**config.mk**
```make
export PLATFORM = asap7
export DESIGN_NAME = out_mem_wr_sched
export DESIGN_NICKNAME = d
export VERILOG_FILES = /design/src/rtl/out_mem_wr_sched.sv
export SDC_FILE = /design/constraint.sdc
export NUM_CORES = 1
export LEC_CHECK = 0
export ABC_AREA = 1
export BUFFER_PORTS_ARGS = -buffer_cell BUFx2_ASAP7_75t_R
export CAP_MARGIN = 20
export CORE_AREA = 2.5 2.5 42.4 42.6
export CORNER = TC
export CTS_CLUSTER_DIAMETER = 5
export CTS_CLUSTER_SIZE = 30
export DETAILED_ROUTE_END_ITERATION = 16
export DIE_AREA = 0 0 44.9 45.1
export HOLD_SLACK_MARGIN = 15.0
export PLACE_DENSITY_LB_ADDON = 0.3
export SYNTH_ARGS = -nofsm -noshare
export SYNTH_HDL_FRONTEND = slang
export SYNTH_SLANG_ARGS = --single-unit
```
**constraint.sdc**
```tcl
# times in ps, capacitances in fF
create_clock -name clk -period 1400 [get_ports clk]
set_clock_uncertainty 5 [all_clocks]
set_input_delay 70 -clock clk [delete_from_list [all_inputs] [get_ports clk]]
set_output_delay 70 -clock clk [all_outputs]
set_load 0.5 [all_outputs]
```
**src/rtl/out_mem_wr_sched.sv**
```systemverilog
// Write-side scheduler for the output result buffer: round-robin arbitration of
// N_REQ producers onto one write port, sequencing cfg_dat_num+1 beats per tile.
module out_mem_wr_sched #(
  parameter int WIDTH      = 256,
  parameter int N_REQ      = 4,
  parameter int log2_DEPTH = 3
) (
  input  logic                      clk,
  input  logic                      rst,
  input  logic                      cfg_start,
  input  logic [log2_DEPTH-1:0]     cfg_dat_num,
  input  logic                      cfg_abort,
  input  logic [N_REQ-1:0]          req_vld,
  input  logic [N_REQ*WIDTH-1:0]    req_dat,
  output logic [N_REQ-1:0]          req_rdy,
  output logic                      mem_dat_vld,
  output logic [WIDTH-1:0]          mem_dat,
  output logic [log2_DEPTH-1:0]     mem_dat_num,
  output logic                      busy,
  output logic                      tile_done,
  output logic [log2_DEPTH-1:0]     beat_cnt
);

  localparam int PTR_W = (N_REQ > 1) ? $clog2(N_REQ) : 1;

  typedef enum logic [1:0] {
    S_IDLE,
    S_RUN,
    S_DONE
  } state_t;

  state_t                r_state;
  logic [PTR_W-1:0]      r_ptr;
  logic [log2_DEPTH-1:0] r_beat_cnt;
  logic [log2_DEPTH-1:0] r_dat_num;
  logic                  r_mem_vld;
  logic [WIDTH-1:0]      r_mem_dat;

  logic                  w_gnt_any;
  logic [PTR_W-1:0]      w_gnt_idx;
  logic [PTR_W-1:0]      w_idx;
  logic [PTR_W-1:0]      w_ptr_nxt;
  logic [N_REQ-1:0]      w_gnt_oh;
  logic [WIDTH-1:0]      w_gnt_dat;

  // Round-robin search starting at r_ptr; abort suppresses any grant this cycle.
  // NOTE: every signal written here gets a default first so no latch is inferred.
  always_comb begin
    w_gnt_any = 1'b0;
    w_gnt_idx = '0;
    w_idx     = '0;
    if (r_state == S_RUN && !cfg_abort) begin
      for (int k = 0; k < N_REQ; k++) begin
        w_idx = PTR_W'((int'(r_ptr) + k) % N_REQ);
        if (!w_gnt_any && req_vld[w_idx]) begin
          w_gnt_any = 1'b1;
          w_gnt_idx = w_idx;
        end
      end
    end
  end

  assign w_gnt_oh  = w_gnt_any ? (N_REQ'(1) << w_gnt_idx) : '0;
  assign w_gnt_dat = req_dat[int'(w_gnt_idx)*WIDTH +: WIDTH];
  assign w_ptr_nxt = (w_gnt_idx == PTR_W'(N_REQ-1)) ? '0 : w_gnt_idx + 1'b1;

  // NOTE: sequential state uses non-blocking assignments only, so every
  // register sees the pre-edge values of the others.
  always_ff @(posedge clk or posedge rst) begin
    if (rst) begin
      r_state    <= S_IDLE;
      r_ptr      <= '0;
      r_beat_cnt <= '0;
      r_dat_num  <= '0;
      r_mem_vld  <= 1'b0;
      r_mem_dat  <= '0;
    end else begin
      case (r_state)
        S_IDLE: begin
          r_mem_vld <= 1'b0;
          if (cfg_start && !cfg_abort) begin
            r_dat_num  <= cfg_dat_num;
            r_beat_cnt <= '0;
            r_state    <= S_RUN;
          end
        end
        S_RUN: begin
          if (cfg_abort) begin
            r_state    <= S_IDLE;
            r_beat_cnt <= '0;
            r_mem_vld  <= 1'b0;
          end else if (w_gnt_any) begin
            r_mem_vld <= 1'b1;
            r_mem_dat <= w_gnt_dat;
            r_ptr     <= w_ptr_nxt;
            if (r_beat_cnt == r_dat_num) begin
              r_state    <= S_DONE;
              r_beat_cnt <= '0;
            end else begin
              r_beat_cnt <= r_beat_cnt + 1'b1;
            end
          end else begin
            r_mem_vld <= 1'b0;
          end
        end
        S_DONE: begin
          // Last beat is on the write port now; the tile closes unconditionally.
          r_state    <= S_IDLE;
          r_beat_cnt <= '0;
          r_mem_vld  <= 1'b0;
        end
        default: begin
          r_state   <= S_IDLE;
          r_mem_vld <= 1'b0;
        end
      endcase
    end
  end

  assign req_rdy     = w_gnt_oh;
  assign mem_dat_vld = r_mem_vld;
  assign mem_dat     = r_mem_dat;
  assign mem_dat_num = r_dat_num;
  assign busy        = (r_state != S_IDLE);
  assign tile_done   = (r_state == S_DONE);
  assign beat_cnt    = r_beat_cnt;

endmodule

```
# After elaboration in Yosys (flattened, before gate mapping)
# Index checks and enable logic that the tools add are counted.
# W data, S select, Z words.
# totals
ff_bits	267
latch_bits	0
mem_bits_rw	0
romBits	0
inputBits	1035
output_inout_bits	269
n_memories	0
# classes
addsub	5
multipliers	0
div	0
magnitude_cmp	4
n_eq_ne	7
shifts	2
muxes	36
bitwise	1
n_reduce_logical	16
# op_table
cell	n
$shiftx A1024 B11 Y256	1
$mux W2	10
$mux W1	15
$lt A2 B3 Y1 const B	4
$mux W3	4
$pmux W3 S3	1
$reduce_and A3 Y1	3
$bmux W1 S2	4
$logic_and A1 B1 Y1	5
$add A2 B1 Y2 const B	2
$add A2 B2 Y2 const B	2
$eq A2 B2 Y1 const B	2
$logic_not A1 Y1	4
$mux W4	1
$pmux W2 S2	1
$shl A1 B2 Y4 const A	1
$add A3 B1 Y3 const B	1
$eq A3 B3 Y1	1
$ne A3 B2 Y1 const B	1
$ne A3 B3 Y1 const B	1
$reduce_bool A3 Y1	1
$eq A2 B1 Y1 const B	1
$logic_not A2 Y1	1
$ne A2 B2 Y1 const B	1
other kinds (3)	3

# Longest topological paths before layout
# Gate-level depths: netlist of run 1.
# logic_depth
ltp_word	19
depth_mapped	15
depth_no_buf	12

# Least setup slack after synthesis of run 1
# OpenSTA, ideal clock, no wires.
# synth_timing
path_kind	register to output
from	register r_ptr[0]
to	output req_rdy[0]
arrival_time_ps	343.6
t_required_ps	1325.0
path_slack_ps	981.4
stages_incl_launch_ff	14
path_buffers	3
cell_sequence	DFFASRHQNx1 -> BUFx6f -> BUFx4f -> NOR2x1 -> NOR2x1 -> NAND2x1 -> NOR2x1 -> NAND2x1 -> NAND2x2 -> NAND2x2 -> BUFx2 -> INVx1 -> NOR2x1 -> AND2x2
# synth_via
elab_chain_cells	18
# synth_lines
item	line	text
start, declared	33	logic [PTR_W-1:0] r_ptr;
start signal, assigned	95	r_ptr <= w_ptr_nxt;
$bmux W1 S2	55	if (!w_gnt_any && req_vld[w_idx]) begin
$mux W1 (implied by the code)	55	
$mux W1	55	
$mux W1	52	if (r_state == S_RUN && !cfg_abort) begin
$logic_not A1 Y1	55	
$logic_and A1 B1 Y1	55	
$mux W1	55	
$mux W1	52	
[... 2 more ...]	n/a	
$mux W1	55	
$mux W1	52	
$logic_not A1 Y1	55	
$logic_and A1 B1 Y1	55	
$mux W2	55	
$mux W2	52	
$shl A1 B2 Y4	63	assign w_gnt_oh = w_gnt_any ? (N_REQ'(1) << w_gnt_idx) : '0;
$mux W4 (*)	63	
end, declared	15	output logic [N_REQ-1:0] req_rdy,
# Mark *: on every way between the ends. The rest lies on a longest branch, timed or not. The select of a mux whose other input is x is not followed.

# Worst setup path after layout of run 1
# layout_timing
from	register r_ptr[0]
to	register r_mem_dat[86], in the netlist mem_dat[86]
# layout_via
elab_chain_cells	17
# layout_lines
item	line	text
$bmux W1 S2	55	
$mux W1 (implied by the code)	55	
$mux W1	55	
$mux W1	52	
$logic_not A1 Y1	55	
$logic_and A1 B1 Y1	55	
$mux W1	55	
$mux W1	52	
$logic_not A1 Y1	55	
$logic_and A1 B1 Y1	55	
$mux W1	55	
$mux W1	52	
$logic_not A1 Y1	55	
$logic_and A1 B1 Y1	55	
$mux W2 or $mux W1 (tied branches)	55	
$mux W2 or $mux W1 (tied branches)	52	
$shiftx A1024 B11 Y256 or $reduce_and A3 Y1 (tied branches)	n/a	
end signal, assigned	94	r_mem_dat <= w_gnt_dat;
end, declared	37	logic [WIDTH-1:0] r_mem_dat;
# Parallel ways exist; a longest one is shown, timed or not. The select of a mux whose other input is x is not followed.
# A chain may end at the register's enable or synchronous reset.

==> results.toml, run 1 <==
[status]
status = "finished, violations left"
violations = "max-slew violations"

[timing]
hold_viol = 0
setup_tns_ps = 0
slew_headroom_pct = -7.012
fmax_mhz = 1007
setup_viol = 0
final_max_slew_viol_count = 18
worst_slew_pin_slew_ps = 342.4
fin_crit_ps = 992.8
period_share_pct = 70.91
rsz0062_at_grt = "false"

[place]
dpl_cell_area_sq_um = 513.3
place_congestion = 0.6045
dpl.hpwl_microns = 15550
port-buffer-count = 1303

[clocking]
post_cts_resized = 0
htree_levels = 3
cts_setup_buffers = 0
path_clk_slew_ps = 10
worstSkewPairLatency_ps = 107
cts_buffers = 75
cts_root_buf = "BUFx8"
ctsLongestPathBuffers = 3
hold_buffers = 1070
cts_tree = "done"
cts.sinks = 267

[min_path]
hp-class = "in2reg"

[grt]
grt_pass1_wl_microns = 27570
overflow = 0
grt_pass1_vias = 40620
track_usage_pct = 11.46
grt_max_degree = 128

[cells_and_area]
final_cell_mix = "BUFx2, NAND2x1, OAI21x1"
syn_to_final_growth_pct = 54.87
antennaDiodeCount = 0
final_common_cell = "BUFx2"
final_net_count = 7220
fin_area_sq_um = 639.2
drive_above_1_share_pct = 44.74

[power]
powerDensity_mw_per_mm2 = 4717
irDropWorstVdd_mv = 2.243
power_leakage_nw = 507.3

[setup_path]
worst-path-max-fanout = 84
slowest_delay_ps = 118
cp_data_required_time_ps = 1473
cp-start-kind = "flop"
critical_path_class = "reg2reg"
cp_slowest_cell = "DFFASRHQNx1"
crit_top_cell = "NOR2x1"
arrival_ps = 1066
crit_path_end_kind = "flop"
rrSetupSlack_ps = 407
path_cells = "INVx2, NOR2x1, NOR2x1, NOR2x1, NOR2x1, NAND2x1, NAND2x2, BUFx10, BUFx24, BUFx3, BUFx6f, AND3x1, NOR2x1, BUFx2, OAI21x1, BUFx2"

[floorplan]
io_pins = 1304
die_h_microns = 45.10
coreArea_sq_mm = 0.001582
fp.dieW_microns = 44.90
initial_core_util_pct = 26.09
num_rows = 147
die_area_sq_mm = 0.002025

[detailed_routing]
drc = 0
ant_nets = 0
wl_per_cell_microns = 3.063
routed_wl_microns = 20240
routed-via-count = 44980
dr.first_iter.drc_count = 654
firstDrtPassIters = 4
via_per_inst = 6.806

[synthesis]
seq_area_frac_synth_pct = 24.52
ys_ff_latch = 267
async_flop_share_pct = 100.0
synth.distinct_cells = 28
synth_area_sq_um = 412.7
ys.warnings.count = 1
syn_inst = 3519
synthFlopType = "DFFASRHQNx1"
synth_area_per_cell_sq_um = 0.1173

[run]
drv_cap = 0
## power breakdown
| part | internal (mW) | switching, mW |
|---|---|---|
| logic | 0.767 | 1.23 |
| registers | 0.379 | 0.0368 |
| clock network | 0.430 | 0.172 |
## area by class of cell
cell class / instances / area (sq um)
fillers: 8277 / 942.5
multi-input cells: 2659 / 275.1
repair buffers: 2637 / 196.8
flip-flops and latches: 267 / 101.2
clock buffers: 110 / 28.58
inverters: 278 / 12.26
tie cells: 267 / 11.68
well taps: 368 / 10.73
clock inverters: 23 / 2.843
## state kept, by name (all words and copies together) (netlist names)
signal	flops
r_state	2
beat_cnt	3
r_ptr	2
mem_dat	256
mem_dat_num	3
mem_dat_vld	1
## path summary, 6_finish.rpt
| kind | startpoint | end | depth (start not counted) |
|---|---|---|---|
| setup / recovery | r_ptr[0] | mem_dat[86] | 16 |
| hold / removal | req_dat[828] | mem_dat[60] | 5 |
| setup reg to reg | r_ptr[0] | mem_dat[86] | 16 |
| hold reg to reg | beat_cnt[0] | beat_cnt[0] | 1 |
| max in group asynchronous | rst | r_ptr[1] | 7 |
| min in group asynchronous | rst | mem_dat[22] | 5 |
## cells in the mapped netlist (8+ instances only)
cell type / n / area, sq um
NAND2x1: 1041 / 91.07
OAI21x1: 777 / 90.63
NOR2x1: 284 / 24.84
BUFx2: 278 / 20.27
INVx1: 277 / 12.12
DFFASRHQNx1: 267 / 101.2
AND3x1: 260 / 22.74
NAND3x1: 256 / 41.06
BUFx4f: 23 / 2.683
AOI21x1: 10 / 1.166
AND2x2: 8 / 0.6998
BUFx3: 8 / 0.6998
## routing by layer
layer,global-route usage [%],wire (microns),up-vias
M7,0,2,-
M6,0,4,34
M5,7.689,2203,44
M4,7.581,3349,977
M3,19.17,8145,3573
M2,22.85,6538,23944
M1,-,-,16408
## logic make-up (layout without fill, tap and decap cells)
kind of cell / Yosys count / in the layout / synth area share [%]
compound gates: 801 / 801 / 22.63
other cells: 1 / 267 / 0.01060
xor+xnor: 4 / 4 / 0.1554
simple gates: 1854 / 1854 / 43.87
buf+inv: 592 / 3048 / 8.817
flops: 267 / 267 / 24.52
## critical path: cells and delay by family (launching register included)
kind | cells | cell delay (ps)
AOI/OAI and AO/OA | 1 | 12
and+or+nand+nor | 8 | 250
buffers and inverters | 7 | 373
DFF | 1 | 118
## per-stage QoR
step	worst slack [ps]	power [mW]	cells	hold slack (ps)	utilization, %
2_1_floorplan	587.5	1.773	3785	57.40	-
3_3_place_gp	567.6	2.114	5199	61.75	32.44
3_5_place_dp	570.9	2.119	5200	61.80	32.45
4_1_cts	525.0	2.970	6403	-1.679	39.37
5_1_grt	414.1	3.128	6609	14.96	40.41
6_report	407.2	3.015	6609	22.13	40.41
No activity file was read; power rests on OpenSTA's default activity.
==> run 2, diff against run 1 <==
--- a/config.mk
+++ b/config.mk
@@ -5,15 +5,15 @@
 export SDC_FILE = /design/constraint.sdc
 export NUM_CORES = 1
 export LEC_CHECK = 0
-export ABC_AREA = 1
+export ABC_AREA = 0
 export BUFFER_PORTS_ARGS = -buffer_cell BUFx2_ASAP7_75t_R
 export CAP_MARGIN = 20
-export CORE_AREA = 2.5 2.5 42.4 42.6
+export CORE_AREA = 2.5 2.5 42.2 42.4
 export CORNER = TC
 export CTS_CLUSTER_DIAMETER = 5
 export CTS_CLUSTER_SIZE = 30
 export DETAILED_ROUTE_END_ITERATION = 16
-export DIE_AREA = 0 0 44.9 45.1
+export DIE_AREA = 0 0 44.7 44.9
 export HOLD_SLACK_MARGIN = 15.0
 export PLACE_DENSITY_LB_ADDON = 0.3
 export SYNTH_ARGS = -nofsm -noshare
==> constraint.sdc (replaced) <==
# times in ps, capacitances in fF
create_clock -name clk -period 980 [get_ports clk]
set_clock_uncertainty 5 [all_clocks]
set_input_delay 49 -clock clk [delete_from_list [all_inputs] [get_ports clk]]
set_output_delay 49 -clock clk [all_outputs]
set_load 0.5 [all_outputs]
==> run 2 against run 1 <==
The run still ends with max-slew violations unresolved; global-route usage is 0.49 points higher; via count shrank 4.6%; sequential share of layout area is 0.36 points lower; cell area grew 2.3%; sequential cell count is the same; clock-buffer cell count rose by 16; hold slack better by 1.2 ps; largest power group unchanged.
==> results.toml, run 2 <==
[setup_path]
rrSetupSlack_ps = 308
cp_data_required_time_ps = 1058
critical_path_class = "reg2reg"
crit_path_end_kind = "flop"
worstReg2RegEnd = "mem_dat[94]"
cp-start-kind = "flop"
r2r_start = "r_ptr[0]"
ff2ff_path_depth = 9
worst-path-max-fanout = 139
arrival_ps = 750

[cells_and_area]
drive_above_1_share_pct = 84.64
regArea_sq_um = 101.2
final_cell_mix = "BUFx2, OA211x2, AO211x2"
fin_area_sq_um = 654.0
final_net_count = 6414
antennaDiodeCount = 0
final_common_cell = "BUFx2"
largest_reg_flops = 256
multi_input_area_sq_um = 266.9
syn_to_final_growth_pct = 60.11
num-fill-cells = 7575

[clocking]
cts_tree = "done"
path_clk_slew_ps = 9
worstSkewPairLatency_ps = 107
cts_root_buf = "BUFx8"
cts.sinks = 267
ctsLongestPathBuffers = 3
cts_buffers = 80
htree_levels = 3

[synthesis]
async_flop_share_pct = 100.0
synthFlopType = "DFFASRHQNx1"
ys.warnings.count = 1
netlist.top_cell.by_area = "AO211x2"
seq_area_frac_synth_pct = 24.78
synthAdderAreaFrac_pct = 0
ys_ff_latch = 267
synth_compound_area_share_pct = 59.06
synth.distinct_cells = 32
ys_top_cells_by_area = "AO211x2, DFFASRHQNx1, OA211x2"
synth_top_area_share_pct = 29.30
synth_xor_area_share_pct = 0.1571
synth_comb_area_leader = "compound AO/OA/AOI/OAI gates"
syn_inst = 2470
ys_top_cells_by_count = "AO211x2, OA211x2, BUFx2"
synth_area_per_cell_sq_um = 0.1654
yosys.area_share.simple_pct = 6.129
synth_area_sq_um = 408.5

[grt]
grt_pass1_wl_microns = 27660
grt_max_degree = 140
track_usage_pct = 11.94
overflow = 0
grt_pass1_vias = 35623

[place]
port-buffer-count = 1303
place_congestion = 0.6178
dpl_cell_area_sq_um = 503.4
dpl.hpwl_microns = 16130

[timing]
final_max_slew_viol_count = 124
setup_viol = 0
hold_viol = 0
slew_headroom_pct = -46.51
fmax_mhz = 1488
rsz0062_at_grt = "false"
period_share_pct = 68.57
setup_tns_ps = 0
fin_crit_ps = 672.0
worst_slew_pin_slew_ps = 468.8

[floorplan]
initial_core_util_pct = 25.97
io_pins = 1304
coreArea_sq_mm = 0.001573
fp.dieW_microns = 44.70
die_h_microns = 44.90
die_area_sq_mm = 0.002007
num_rows = 147

[detailed_routing]
dr.first_iter.drc_count = 857
wl_per_cell_microns = 3.704
wl_m2_microns = 7002
drc = 0
firstDrtPassIters = 5
ant_nets = 0
routed-via-count = 42898
routed-wl-m4_microns = 3473
routed_wl_microns = 21520
via_per_inst = 7.383
wl_m3_microns = 8740

[min_path]
worst_hold_startpoint = "req_dat[26]"
min_to = "mem_dat[26]"
hp-class = "in2reg"
hold_path_depth = 5

[status]
violations = "max-slew violations"
status = "finished, violations left"

[power]
power.total_mw = 3.896
irDropWorstVdd_mv = 1.977
power_leakage_nw = 497.0
powerDensity_mw_per_mm2 = 5957

[run]
drv_cap = 0
[run 2: timing repair]
item | in CTS | in global routing
hold endpoints to repair | 316 | 263
setup buffers | 0 | 0
hold buffers | 854 | 696
[run 2: kinds of logic (layout without fill, tap and decap cells)]
kind of cell              count (synthesis)  count (layout)
other                                     1             267
and+or+nand+nor                         284             284
buffers and inverters                   615            3321
xor gates and xnor gates                  4               4
AOI/OAI and AO/OA                      1299            1299
DFF                                     267             267
[run 2: per-stage QoR]
step                      cells  worst slack [ps]  util, %  hold WS [ps]
after global placement     4109             427.4    32.00         68.12
after global routing       5810             324.7    41.57         15.04
after floorplan            2736             188.5        -         54.67
final                      5810             308.0    41.57         23.31
after detailed placement   4109             414.5    32.00         69.15
after CTS                  5108             375.9    38.18        -29.15
[run 2: worst max path at each step]
stage                     startpoint           to  slack, ps  cells past startpoint
final                       r_ptr[0]  mem_dat[94]        308                      9
after global routing        r_ptr[0]  mem_dat[92]        325                      9
after CTS                   r_ptr[0]  mem_dat[12]        376                      9
after detailed placement    r_ptr[0]  mem_dat[17]        415                      7
after global placement      r_ptr[0]  mem_dat[12]        427                      7
after floorplan                  rst  beat_cnt[0]        188                      1
[run 2: worst max-delay path, stage by stage (launching register included)]
cell and delay [ps]:
DFFASRHQNx1 78, NAND2x1 23, OA211x2 86, BUFx6f 67, BUFx10 55, OA211x2 81
AO211x2 26, BUFx2 20, AO31x2 20, BUFx2 18
[run 2: cell type report]
type	instances	share of cell area (%)
Clock buffer	126	4.869
Clock inverter	19	0.4637
Inverter	272	1.841
Multi-Input combinational cell	1587	40.82
Sequential cell	267	15.48
Tap cell	368	1.641
Tie cell	267	1.786
Timing Repair Buffer	2904	33.11
[run 2: routing by layer]
metal | part of all wire [%] | global-route usage, %
M2 | 33 | 23.10
M4 | 16 | 8.939
M7 | 0.014 | 0
M5 | 11 | 8.006
M3 | 41 | 19.78
M6 | 0.051 | 0
[run 2: report_power, final]
group | switching [mW] | total, mW | internal, mW | leakage, nW
sequential | 0.0485 | 0.580 | 0.532 | 45.2
combinational | 1.10 | 2.38 | 1.28 | 400
clock | 0.257 | 0.938 | 0.680 | 51.7
==> run 3, diff against run 2 <==
==> constraint.sdc (replaced) <==
# times in ps, capacitances in fF
create_clock -name clk -period 653 [get_ports clk]
set_clock_uncertainty 5 [all_clocks]
set_input_delay 32.65 -clock clk [delete_from_list [all_inputs] [get_ports clk]]
set_output_delay 32.65 -clock clk [all_outputs]
set_load 0.5 [all_outputs]
==> run 3 against run 2 <==
The flow now finishes without violations; hold slack improved by 1.2 ps; global-route usage increased by 0.11 points; die area unchanged; sequential share of layout area decreased by 0.53 points; routed wire length increased by 1.8%; critical endpoint is now mem_dat[97].
==> results.toml, run 3 (same netlist as run 2, synthesis figures left out) <==
[status]
status = "finished clean"

[cells_and_area]
largest_reg_flops = 256
final_common_cell = "BUFx2"
final_util_pct = 43.04
final_net_count = 6740
antennaDiodeCount = 0
final_cell_mix = "BUFx2, OA211x2, AO211x2"
drive_above_1_share_pct = 85.49
syn_to_final_growth_pct = 65.74

[setup_path]
cp_data_required_time_ps = 744
worst-path-max-fanout = 145
crit_path_end_kind = "flop"
path_cells = "AOI221x1, BUFx10, BUFx6f, BUFx24, OA211x2, AO211x2, BUFx2, AO31x2, BUFx2, BUFx2"
critical_path_class = "reg2reg"
ff2ff_path_depth = 10
r2r_start = "r_ptr[0]"
arrival_ps = 668
crit_top_cell = "BUFx2"
rrSetupSlack_ps = 76
worstReg2RegEnd = "mem_dat[97]"
cp_slowest_cell = "DFFASRHQNx1"
slowest_delay_ps = 77
cp-start-kind = "flop"

[grt]
overflow = 0
grt_pass1_vias = 35869
grt_max_degree = 163
grt_pass1_wl_microns = 27830
track_usage_pct = 12.05

[min_path]
hold_path_depth = 6
worst_hold_startpoint = "req_dat[342]"
hp-class = "in2reg"
min_to = "mem_dat[86]"

[clocking]
htree_levels = 3
cts_tree = "done"
ctsLongestPathBuffers = 3
hold_buffers = 858
worstSkewPairLatency_ps = 108
cts_setup_buffers = 0
cts_buffers = 79
cts.sinks = 267
path_clk_slew_ps = 10
cts_root_buf = "BUFx8"

[timing]
fmax_mhz = 1734
slew_headroom_pct = 9.656
hold_viol = 0
period_share_pct = 88.34
hold-worst-slack_ps = 24.52
fin_crit_ps = 576.8
setup_ws_ps = 76.16
worst_slew_pin_slew_ps = 289.1
rsz0062_at_grt = "false"
setup_tns_ps = 0
final_max_slew_viol_count = 0
setup_viol = 0

[place]
dpl.hpwl_microns = 16280
pre_cts_ws_ps = 183.0
place_congestion = 0.6155
port-buffer-count = 1303

[detailed_routing]
wl_per_cell_microns = 3.574
drc = 0
wl_m2_microns = 6863
ant_nets = 0
routed-wl-m4_microns = 3754
wl_m3_microns = 8912
routed-via-count = 44413
dr.first_iter.drc_count = 890
via_per_inst = 7.246
routed_wl_microns = 21910
firstDrtPassIters = 5

[floorplan]
coreArea_sq_mm = 0.001573
die_h_microns = 44.90
initial_core_util_pct = 25.97
fp.dieW_microns = 44.70
die_area_sq_mm = 0.002007
io_pins = 1304
num_rows = 147

[power]
powerDensity_mw_per_mm2 = 8879
irDropWorstVdd_mv = 4.212
power.total_mw = 6.011
power_leakage_nw = 524.6

[run]
drv_cap = 0
## run 3: through the flow
| stage | area (sq um) | instances |
|---|---|---|
| global placement | 505.9 | 4133 |
| finish | 677.0 | 6129 |
| global route | 677.0 | 6129 |
| detailed placement | 505.9 | 4133 |
| CTS | 601.8 | 5128 |
| floorplan | 420.1 | 2736 |
## run 3: final cells by class
cell class | instances | area (sq um)
Fill cell | 7534 | 896.1
Multi-Input combinational cell | 1587 | 266.9
Timing Repair Buffer | 3231 | 241.1
Sequential cell | 267 | 101.2
Clock buffer | 122 | 30.66
Inverter | 272 | 12.10
Tie cell | 267 | 11.68
Tap cell | 368 | 10.73
Clock inverter | 15 | 2.624
## run 3: worst max-delay path, delay by kind of cell, from the launching register on
| kind | cells | cell delay, ps |
|---|---|---|
| buffers and inverters | 6 | 221 |
| AO/OA/AOI/OAI | 4 | 147 |
| flip-flops | 1 | 76 |
## run 3: worst max path at each step
stage,start,to,slack (ps),depth (start not counted)
2_1_floorplan,rst,beat_cnt[0],255,1
3_3_place_gp,r_ptr[0],mem_dat[78],201,7
3_5_place_dp,r_ptr[0],mem_dat[110],183,7
4_1_cts,r_ptr[0],req_rdy[2],139,6
5_1_grt,r_ptr[0],mem_dat[25],61,11
6_report,r_ptr[0],mem_dat[97],76,10
## run 3: routing by layer
metal	vias to the layer above	part of all wire (%)	global-route usage, %
M7	-	0.0046	0
M6	4	0.0091	0
M1	15654	-	-
M4	1056	17	8.587
M3	3915	41	19.86
M2	23770	31	23.44
M5	14	11	8.515
## run 3: where the power goes
part           leakage (nW)  internal [mW]  total, mW  switching (mW)
Sequential             45.2          0.798      0.871          0.0735
Combinational           430           2.07       3.78            1.71
Clock                  49.6          0.982       1.36           0.377
